[src/rtl/booth_pkg.sv]
// Shared types and constants for the radix-4 Booth multiplier.
// Holds the FSM state type, digit select codes and width helpers.
package booth_pkg;

    typedef enum logic [1:0] {
        IDLE = 2'd0,
        RUN  = 2'd1,
        DONE = 2'd2
    } state_e;

    // Magnitude of a Booth digit; the sign travels separately.
    localparam logic [1:0] SEL_ZERO = 2'd0;
    localparam logic [1:0] SEL_1X   = 2'd1;
    localparam logic [1:0] SEL_2X   = 2'd2;

    localparam int W_DEF = 8;
    localparam int PPW   = W_DEF + 2;
    localparam int ACCW  = 2 * W_DEF + 2;

    function automatic int pp_w(input int w);
        return w + 2;
    endfunction

    function automatic int acc_w(input int w);
        return 2 * w + 2;
    endfunction

endpackage

[src/rtl/booth_pp_sel.sv]
// Booth partial-product select: triplet + multiplicand -> W+2 bit pp.
// Ports: triplet[2:0], a[W-1:0] in; pp[W+1:0] (inverted if negative), cin out.
module booth_pp_sel
    import booth_pkg::*;
#(
    parameter int W = 8
) (
    input  logic [2:0]   triplet,
    input  logic [W-1:0] a,
    output logic [W+1:0] pp,
    output logic         cin
);

    logic [1:0]   w_sel;
    logic         w_neg;
    logic [W+1:0] w_mag;

    always_comb begin
        w_sel = SEL_ZERO;
        unique case (triplet)
            3'b000, 3'b111: w_sel = SEL_ZERO;
            3'b001, 3'b010: w_sel = SEL_1X;
            3'b101, 3'b110: w_sel = SEL_1X;
            3'b011, 3'b100: w_sel = SEL_2X;
            default:        w_sel = SEL_ZERO;
        endcase
    end

    // 111 is a zero digit, so it must not set the negate flag.
    assign w_neg = triplet[2] & ~(&triplet[1:0]);

    always_comb begin
        w_mag = '0;
        case (w_sel)
            SEL_1X:  w_mag = {{2{a[W-1]}}, a};
            SEL_2X:  w_mag = {a[W-1], a, 1'b0};
            default: w_mag = '0;
        endcase
    end

    // Negation is ~mag plus a carry-in applied in the accumulator.
    assign pp  = w_neg ? ~w_mag : w_mag;
    assign cin = w_neg;

endmodule

[src/rtl/booth_mul_seq.sv]
// Sequential radix-4 Booth multiplier, one digit per cycle, start/done handshake.
// Ports: clk, rst (sync high), start, a, b in; busy, done, p[2W-1:0] out.
// Option: BOOTH_EARLY_TERM_EN ends RUN once all remaining digits are zero.
module booth_mul_seq
    import booth_pkg::*;
#(
    parameter int W = 8
) (
    input  logic           clk,
    input  logic           rst,
    input  logic           start,
    input  logic [W-1:0]   a,
    input  logic [W-1:0]   b,
    output logic           busy,
    output logic           done,
    output logic [2*W-1:0] p
);

    localparam int LPW = pp_w(W);
    localparam int LAW = acc_w(W);
    localparam int IW  = (W / 2 > 1) ? $clog2(W / 2) : 1;
    localparam logic [IW-1:0] LAST = IW'(W / 2 - 1);

    state_e         r_state;
    logic [W-1:0]   r_a;
    // {b, b[-1]} shifted right two bits per iteration; [2:0] is the triplet.
    logic [W:0]     r_bs;
    logic [IW-1:0]  r_i;
    logic [LAW-1:0] r_acc;
    logic [2*W-1:0] r_p;

    logic [LPW-1:0] w_pp;
    logic           w_cin;
    logic [LAW-1:0] w_ppx;
    logic [LAW-1:0] w_acc_nxt;
    logic           w_term;

    booth_pp_sel #(.W(W)) u_pp_sel (
        .triplet (r_bs[2:0]),
        .a       (r_a),
        .pp      (w_pp),
        .cin     (w_cin)
    );

    always_comb begin
        w_ppx     = {{(LAW - LPW){w_pp[LPW-1]}}, w_pp};
        w_acc_nxt = r_acc
                  + (w_ppx << {r_i, 1'b0})
                  + (LAW'(w_cin) << {r_i, 1'b0});
    end

`ifdef BOOTH_EARLY_TERM_EN
    // r_bs sign-fills as it shifts, so it holds b[W-1:2i-1] plus copies
    // of the sign; uniform means every remaining digit is zero.
    assign w_term = (&r_bs) | ~(|r_bs);
`else
    assign w_term = 1'b0;
`endif

    always_ff @(posedge clk) begin
        if (rst) begin
            r_state <= IDLE;
            r_a     <= '0;
            r_bs    <= '0;
            r_i     <= '0;
            r_acc   <= '0;
            r_p     <= '0;
        end else begin
            case (r_state)
                IDLE: begin
                    if (start) begin
                        r_a     <= a;
                        r_bs    <= {b, 1'b0};
                        r_i     <= '0;
                        r_acc   <= '0;
                        r_state <= RUN;
                    end
                end
                RUN: begin
                    if (w_term) begin
                        r_p     <= r_acc[2*W-1:0];
                        r_state <= DONE;
                    end else begin
                        r_acc <= w_acc_nxt;
                        r_bs  <= {{2{r_bs[W]}}, r_bs[W:2]};
                        r_i   <= r_i + 1'b1;
                        if (r_i == LAST) begin
                            r_p     <= w_acc_nxt[2*W-1:0];
                            r_state <= DONE;
                        end
                    end
                end
                DONE: r_state <= IDLE;
                default: r_state <= IDLE;
            endcase
        end
    end

    assign busy = (r_state != IDLE);
    assign done = (r_state == DONE);
    assign p    = r_p;

endmodule

[config.mk]
export PLATFORM = asap7
export DESIGN_NAME = booth_mul_seq
export DESIGN_NICKNAME = d
export VERILOG_FILES = /design/src/rtl/booth_pkg.sv /design/src/rtl/booth_pp_sel.sv /design/src/rtl/booth_mul_seq.sv
export SDC_FILE = /design/constraint.sdc
export NUM_CORES = 1
export LEC_CHECK = 0
export ABC_CLOCK_PERIOD_IN_PS = 470
export BUFFER_PORTS_ARGS = -buffer_cell BUFx2_ASAP7_75t_R
export CAP_MARGIN = 25
export CORE_MARGIN = 1
export CORE_UTILIZATION = 55
export CORNER = BC
export DETAILED_ROUTE_END_ITERATION = 7
export PLACE_DENSITY_LB_ADDON = 0.05
export REMOVE_ABC_BUFFERS = 1
export SYNTH_ARGS = -nofsm -noshare
export SYNTH_HDL_FRONTEND = slang
export SYNTH_SLANG_ARGS = --single-unit
[constraint.sdc]
# times in ps, capacitances in fF
create_clock -name clk -period 470 [get_ports clk]
set_input_delay 47 -clock clk [delete_from_list [all_inputs] [get_ports clk]]
set_output_delay 47 -clock clk [all_outputs]
set_load 1 [all_outputs]
Yosys cells after proc, flatten, opt, wreduce, memory -nomap -nowiden
Memories as Yosys holds them, arrays and structs flattened. A register that Yosys moved wholly into a read port is not among the register bits.
Index checks and enable logic that the tools add are counted.
{ "classes": {"n_addsub": 3, "n_eq_ne": 7, "n_shift": 2, "n_mux": 13, "bitwise": 4, "reduce_logical": 9} }
{ "ops": {"columns": ["op", "n"], "rows": [
  ["adder 18 bit", 2],
  ["case mux 18 bit (2 select lines)", 1],
  ["case mux 10 bit (2 select lines)", 1],
  ["2-to-1 mux 18 bit", 1],
  ["case mux 9 bit (2 select lines)", 1],
  ["<< shifter 1 x 3 -> 18 bit", 1],
  ["<< shifter 18 x 3 -> 18 bit", 1],
  ["2-to-1 mux 10 bit", 1],
  ["NOT 10 bit", 1],
  ["AND reduction 2 bit", 5],
  ["2-to-1 mux 9 bit", 1],
  ["case mux 2 bit (2 select lines)", 2],
  ["equality test 2 bit (second input constant)", 3],
  ["2-to-1 mux 2 bit", 3],
  ["2-to-1 mux 3 bit", 2],
  ["equality test 2 x 1 -> 1 bit (second input constant)", 2],
  ["inequality test 2 bit (second input constant)", 2],
  ["nonzero test 2 bit", 2],
  ["AND reduction 3 bit", 1],
  ["adder 2 x 1 -> 2 bit (second input constant)", 1],
  ["zero test 2 bit", 1],
  ["NOT 1 bit", 2],
  ["AND 1 bit", 1]
]} }
{ "totals": {"reg_bits": 55, "mem_bits_ro": 16, "out_inout_bits": 18, "word_cells": 46, "memories": 1} }
{ "memory_table": {"columns": ["name", "depth", "width", "read_ports", "rd_ports_with_merged_regs", "write_ports", "line_no", "rtl"], "rows": [
  ["(no name shown)", 8, 2, 1, 1, 0, "booth_pp_sel.sv:20", "unique case (triplet)"]
]} }

Logic depth before layout (Yosys ltp)
Gate-level depths: netlist of the first run.
{ "logic_depth": {"depth_word": 8, "ltp_mapped": 20} }

Modules after synthesis
From an unflattened synthesis of the first run, not the netlist that was laid out.
{ "hier_totals": {"hier_cells": 463, "area_unflattened_um2": 57.591} }
{ "by_module_without_submodules": {"columns": ["module", "instances", "cells_per_inst", "area_each_um2"], "rows": [
  ["booth_mul_seq", 1, 418, 52.780],
  ["booth_pp_sel", 1, 45, 4.811]
]} }

Least setup slack after synthesis of the first run
No wires, ideal clock.
{ "synth_path": {"kind": "register -> register", "start": "register, netlist name u_pp_sel.w_sel[0]", "end": "register r_acc[13]", "setup_ps": 9.2, "t_arrival_ps": 508.1, "required_ps": 460.8, "setup_slack_ps": -47.4, "path_stages_with_launch": 21, "n_path_buf": 2, "synth_period_minus_slack_ps": 517.4, "cell_sequence": "DFFHQNx1 > BUFx6f > BUFx2 > NAND2x1 > OA21x2 > XNOR2x2 > OA21x2 > AND2x2 > FAx1 > INVx1 > FAx1 > OA21x2 > OA21x2 > OA22x2 > OR5x1 > OA211x2 > OR5x1 > AND3x2 > OA21x2 > XNOR2x1 > AO32x1"} }
{ "synth_via": {"elab_chain_len": 8, "elab_cells_between_ends": 9, "classes_between": "add/sub: 2; eq/ne: 2; shift: 1; mux: 3; bitwise: 1"} }
{ "synth_lines": {"columns": ["element", "line_no", "rtl"], "rows": [
  ["equality test 2 bit or equality test 2 x 1 -> 1 bit (tied branches)", "booth_pp_sel.sv:34", "case (w_sel)"],
  ["case mux 10 bit (2 select lines) *", "booth_pp_sel.sv:34", null],
  ["NOT 10 bit", "booth_pp_sel.sv:42", "assign pp = w_neg ? ~w_mag : w_mag;"],
  ["2-to-1 mux 10 bit *", "booth_pp_sel.sv:42", null],
  ["<< shifter 18 x 3 -> 18 bit *", "booth_mul_seq.sv:48", "+ (w_ppx << {r_i, 1'b0})"],
  ["adder 18 bit *", "booth_mul_seq.sv:48", null],
  ["adder 18 bit *", "booth_mul_seq.sv:49", "+ (LAW'(w_cin) << {r_i, 1'b0});"],
  ["case mux 18 bit (2 select lines) *", "booth_mul_seq.sv:69", "case (r_state)"],
  ["end signal, assigned", "booth_mul_seq.sv:84", "r_acc <= w_acc_nxt;"],
  ["end, declared", "booth_mul_seq.sv:29", "logic [LAW-1:0] r_acc;"]
]} }
Mark *: on every way between the ends. The rest lies on a longest branch, timed or not.
A chain may end at the register's enable or synchronous reset.

Final worst setup path of the first run
{ "layout_path": {"start": "register, netlist name u_pp_sel.w_sel[0]", "end": "register r_acc[13]"} }
{ "layout_via": {"elab_chain_len": 8, "elab_cells_between_ends": 9, "classes_between": "add/sub: 2; eq/ne: 2; shift: 1; mux: 3; bitwise: 1"} }
{ "layout_lines": {"columns": ["element", "line_no"], "rows": [
  ["equality test 2 bit or equality test 2 x 1 -> 1 bit (tied branches)", "booth_pp_sel.sv:34"],
  ["case mux 10 bit (2 select lines) *", "booth_pp_sel.sv:34"],
  ["NOT 10 bit", "booth_pp_sel.sv:42"],
  ["2-to-1 mux 10 bit *", "booth_pp_sel.sv:42"],
  ["<< shifter 18 x 3 -> 18 bit *", "booth_mul_seq.sv:48"],
  ["adder 18 bit *", "booth_mul_seq.sv:48"],
  ["adder 18 bit *", "booth_mul_seq.sv:49"],
  ["case mux 18 bit (2 select lines) *", "booth_mul_seq.sv:69"]
]} }
Marked as above.

==> run summary, run 1 <==
CP arrival: 507 ps
Final std cells w/o fill: 651
Area of placed instances: 69.97 sq um
Nets: 597
Worst-path clk slew: 22 ps
R2R depth: 18
CORE AREA: 113.7 sq um
Synthesized area per cell: 0.1246 sq um
Max cap viols: 0
RSZ-0062 raised after global routing: true
Fill cells: 620
Final period util: 98.13%
Most common cell in the synthesized netlist: DFFHQNx1
Netlist cell types: 43
Num rows: 39
Post-Place Cells: 638
Setup crit end kind: register
FFs w/ async S/R, synth: 0%
Die area: 165.5 sq um
Max Fanout on Critical Path: 21
Residual overflow from global routing: 0
Number of synthesized register bits: 55
Worst Tran Pin Value: 179.7 ps
CP Class: reg -> reg
N_diodes: 0
Detailed-route via count: 4735
DRC viols: 0
Initial Util: 57.09%
Die H: 12.86 um
First-pass GRT wire length: 2.015 mm
Pwr/cell area: 7745 nW/um^2
Min Tclk post-route: 461.2 ps
Top Metal Used: M5
Total Wirelength: 1.228 mm
Hold_buf cts: 0
Synth top cells by count: 55 x DFFHQNx1, 51 x INVx1, 38 x XNOR2x2, 35 x NAND2x1, 29 x OA211x2
Total Routing Usage GR: 9.301%
Clock Power Share: 18.6%
Sw frac: 34.29%
Largest net degree at the start of global routing: 40
CP startpoint: u_pp_sel.w_sel[0]
Leak Pwr: 50.39 nW
CP startpoint kind: register
P_sw: 0.1894 mW
Post-synth design cell area: 64.93 sq um
CP required: 516 ps
Final Util: 62.71%
Vias in the first global route: 4317
Wire length on M3: 617 um
Top cells by area, synth: DFFHQNx1 25%, XNOR2x2 9.4%, OA211x2 5.2%, NAND2x1 4.7%, OA21x2 4.1%
Die Wd: 12.86 um
RR Startpoint: u_pp_sel.w_sel[0]
H-tree Lvls: 2
Num CTS Buffers: 5
Combinational share of power: 44.8%
Clock tree buffer depth: 2
M2 wire length: 486 um
Int Pwr: 0.3629 mW
HP Class: in -> reg
Max_slew headroom: 43.85%
Setup violators final: 0
Run status: finished, final reports clean
Slew Limit Fails: 0
Synth area leader: DFFHQNx1
Worst Setup EP: r_acc[13]
Routed len/inst: 1.886 um
Hold Vio Cnt, Final: 0
Clock Skew: 3.277 ps
Register area share after synthesis: 24.70%
M4 routed WL: 95 um
Drt first pass iters: 4
Warnings, synthesis: 1
Final ANT Viol Nets: 0
GP Congestion: 0.5561
Share of layout cells above drive strength 1: 44.85%
Worst r2r dst: r_acc[13]
First DRT Iteration DRCs: 132
Max VDD drop: 4.245 mV
Synth Instances: 521
Clock tree root driver cell: BUFx4
Post-synth top area share: 24.70%
R2R Setup Slk: 9 ps
Sequential share of power: 36.6%
Vias per cell: 7.273
Layout area overhead: 9.836%
DP Wirelength: 932.2 um
Top FF cell, synth: DFFHQNx1
IO Pins: 37
Worst-Skew Late Latency: 46 ps
Final instance area: 71.31 sq um
Hold Slack: 14.88 ps
Port bufs: 36
TritonCTS clock tree: done
CTS sink cnt: 55
Max Freq: 2168 MHz
[cells by family after synthesis]
kind of cell,count (synthesis),share of synthesized area (%)
AO/OA/AOI/OAI,129,24.75
XOR/XNOR,51,12.71
adder cells (fa/ha/maj),11,2.897
buffers and inverters,86,8.354
flip-flops,55,24.70
AND/OR/NAND/NOR,189,26.59
[power groups by stage]
stage	sequential [mW]	combinational, mW	clock (mW)
after global routing	0.203	0.258	0.108
after CTS	0.202	0.246	0.104
after detailed placement	0.209	0.245	0
after floorplan	0.214	0.199	0
after global placement	0.209	0.243	0
final	0.202	0.248	0.103
[metrics by stage]
step	TNS, ps	setup slack [ps]	power, mW
after detailed placement	-146.4	-20.96	0.4539
after global placement	-54.62	-12.34	0.4518
after global routing	-4.654	-3.807	0.5684
final	0	8.785	0.5523
after floorplan	-962.1	-79.10	0.4129
after CTS	0	0.9506	0.5519
[cells in the final DEF (no fill, tap or decap), types with 7 or more instances in the layout]
cell type	n
NOR2x1	20
OR2x2	20
BUFx3	39
OA21x2	26
OR3x1	28
OA211x2	29
OAI22x1	10
DFFHQNx1	55
AND3x1	26
AND4x1	8
OR4x1	11
AND2x2	27
NAND2x1	35
XOR2x2	8
AO32x1	7
BUFx2	38
AO21x1	16
XNOR2x2	38
OR5x1	8
AOI21x1	7
INVx1	51
[worst max-delay path, stage by stage, from the launching register on]
cell,delay [ps]
DFFHQNx1,47
BUFx3,19
BUFx3,25
OR3x2,34
AND3x1,16
OR3x1,26
XOR2x2,28
AND2x2,18
FAx1,21
BUFx3,20
MAJx2,20
OA22x2,20
OR5x1,31
OA211x2,29
OR5x1,27
AND3x2,18
OA21x2,19
XNOR2x1,15
AO32x1,22
[registers in the layout (all words and copies together), names as in the netlist]
name	flops
r_i	2
r_bs	9
r_state	2
u_pp_sel.w_sel	2
p	16
r_acc	16
r_a	8
[final cells by class]
class | count | area [sq um] | share of cell area, %
clock buffers | 8 | 0.8894 | 1.247
inverters | 54 | 2.449 | 3.435
multi-input cells | 380 | 43.48 | 60.97
flip-flops and latches | 55 | 16.04 | 22.49
repair buffers | 76 | 6.182 | 8.669
well taps | 78 | 2.274 | 3.190
[worst min-delay path by stage]
| stage | start | end | slack (ps) | depth (start not counted) |
|---|---|---|---|---|
| final | b[7] | r_bs[8] | 15 | 3 |
| after global routing | b[7] | r_bs[8] | 14 | 3 |
| after CTS | b[7] | r_bs[8] | 14 | 3 |
| after detailed placement | r_bs[5] | r_bs[5] | 39 | 1 |
| after global placement | r_bs[5] | r_bs[5] | 39 | 1 |
| after floorplan | r_bs[3] | r_bs[3] | 38 | 1 |
[what timing repair did]
item	CTS	global route
pin swaps	2	7
endpoints found under the setup margin	13	12
setup buffers	2	3
resized for setup	0	1
[per-layer routing]
metal | GRT usage [%] | vias to the layer above
M1 | - | 1903
M2 | 21.21 | 2590
M3 | 19.08 | 214
M4 | 2.441 | 28
M5 | 2.470 | 0
M6 | 0 | 0
M7 | 0 | -
No activity file was read; power rests on OpenSTA's default activity.
==> inputs of run 2 (changes only) <==
CTS_BUF_LIST = BUFx4_ASAP7_75t_R BUFx8_ASAP7_75t_R BUFx16f_ASAP7_75t_R   (was not set)
==> run summary, run 2 (synthesized netlist as in run 1, its figures left out) <==
HP Class: in -> reg
Final instance area: 71.19 sq um (-0.16%)
Hold depth: 3 (unchanged)
Setup violators final: 0 (unchanged)
CP required: 516 ps (about the same)
Die area: 165.5 sq um (unchanged)
Commonest non-fill, non-tap cell in the layout: DFFHQNx1
Num rows: 39 (unchanged)
Drt first pass iters: 4 (unchanged)
Max Freq: 2162 MHz (-0.29%)
GRT busiest layer: M2
RSZ-0062 raised after global routing: true
Max cap viols: 0 (unchanged)
Setup crit end kind: register
Total Wirelength: 1.223 mm (-0.41%)
CORE AREA: 113.7 sq um (unchanged)
GRT M3 Usage: 19.04% (-0.037 points)
Final period util: 98.41% (+0.28 points)
Clock tree root driver cell: BUFx4
M4 usage: 2.441% (unchanged)
Port bufs: 36 (unchanged)
GP Congestion: 0.5561 (unchanged)
Max VDD drop: 4.224 mV (-0.49%)
DP Wirelength: 932.2 um (unchanged)
Leak Pwr: 50.26 nW (-0.26%)
Run status: finished, final reports clean
Num CTS Buffers: 5 (unchanged)
Routing usage on M2: 21.07% (-0.13 points)
Worst-path clk slew: 22 ps (about the same)
DRC viols: 0 (unchanged)
Final ANT Viol Nets: 0 (unchanged)
Vias per cell: 7.264 (-0.13%)
Detailed-route via count: 4729 (-0.13%)
Slew Limit Fails: 0 (unchanged)
Post-Place Cells: 638 (unchanged)
Wire length on M3: 613 um (-0.65%)
Largest net degree at the start of global routing: 40 (unchanged)
Nets: 597 (unchanged)
First DRT Iteration DRCs: 114 (-14%)
Max_slew headroom: 43.89% (about the same)
N_diodes: 0 (unchanged)
CP Class: reg -> reg
IO Pins: 37 (unchanged)
Pwr/cell area: 7623 nW/um^2 (-1.6%)
Fill cells: 620 (unchanged)
Share of layout cells above drive strength 1: 44.85% (unchanged)
Clock Skew: 3.267 ps (-0.01047 ps)
R2R depth: 18 (unchanged)
Min Tclk post-route: 462.5 ps (+1.320 ps)
Most frequent cells in the layout: 55 x DFFHQNx1, 51 x INVx1, 39 x BUFx3
Layout area overhead: 9.656%
Max Fanout on Critical Path: 21 (unchanged)
First-pass GRT wire length: 2.008 mm (-0.35%)
CTS sink cnt: 55 (unchanged)
Area of placed instances: 69.97 sq um (unchanged)
Die H: 12.86 um (unchanged)
Routed len/inst: 1.879 um (-0.41%)
Worst-Skew Late Latency: 46 ps (about the same)
M4 routed WL: 104 um (+9.5%)
CP arrival: 508 ps (about the same)
Worst Tran Pin Value: 179.6 ps (-0.1128 ps)
Total Routing Usage GR: 9.267% (-0.034 points)
Vias in the first global route: 4314 (-0.069%)
Overall power: 0.5427 mW (-1.7%)
Hold Vio Cnt, Final: 0 (unchanged)
Residual overflow from global routing: 0 (unchanged)
H-tree Lvls: 2 (unchanged)
Die Wd: 12.86 um (unchanged)
TritonCTS clock tree: done
Final std cells w/o fill: 651 (unchanged)
CP startpoint kind: register
M2 wire length: 476 um (-2.1%)
Clock tree buffer depth: 2 (unchanged)
Initial Util: 57.09% (unchanged)
[run 2: cell types whose count changed in the layout (fill, tap and decap cells not counted), sizes merged]
cell,delta
BUF,-1
INV,+1
[run 2: cell type report]
type	count	area, sq um	share of cell area, %
clock buffers	7	0.7144	1.003
flip-flops and latches	55	16.04	22.53
inverters	54	2.449	3.441
multi-input cells	380	43.48	61.07
well taps	78	2.274	3.195
repair buffers	76	6.182	8.683
clock inverters	1	0.05832	0.08192
[run 2: where the power goes]
group,internal (mW),switching [mW]
clock,0.0365,0.0568
combinational,0.127,0.120
sequential,0.190,0.0118
[run 2: final timing paths]
path                                        start   endpoint  slack, ps
worst min register to register            r_bs[5]    r_bs[5]         41
worst max-delay path            u_pp_sel.w_sel[0]  r_acc[13]          7
worst max register to register  u_pp_sel.w_sel[0]  r_acc[13]          7
worst min-delay path                         b[7]    r_bs[8]         15
[run 2: metal layers]
| metal | share of wire, % | vias to the layer above |
|---|---|---|
| M1 | - | 1903 |
| M2 | 39 | 2566 |
| M3 | 50 | 234 |
| M4 | 8.5 | 26 |
| M5 | 2.5 | 0 |
| M6 | 0 | 0 |
| M7 | 0 | - |
[run 2: through the flow]
step | TNS [ps] | hold slack [ps] | util (%) | setup slack, ps
global placement | -54.62 | 39.48 | 61.53 | -12.34
global route | -4.697 | 13.87 | 62.60 | -3.828
finish | 0 | 15.32 | 62.60 | 7.465
CTS | 0 | 14.06 | 62.36 | 1.083
floorplan | -962.1 | 37.96 | - | -79.10
detailed placement | -146.4 | 39.43 | 61.53 | -20.96
[run 2: timing repair]
item | in CTS | in global routing
setup endpoints to repair | 13 | 12
setup buffers | 2 | 3
hold buffers | 0 | 0
resized for setup | 0 | 1
pin swaps | 2 | 7
endpoints found under the hold margin | 0 | 0
[run 2: worst max-delay path, cell delays in order, from the launching register on]
cell,delay [ps]
DFFHQNx1,47
BUFx3,19
BUFx3,24
OR3x2,34
AND3x1,16
OR3x1,26
XOR2x2,28
AND2x2,18
FAx1,21
BUFx3,20
MAJx2,20
OA22x2,20
OR5x1,31
OA211x2,29
OR5x1,27
AND3x2,18
OA21x2,19
XNOR2x1,15
AO32x1,22
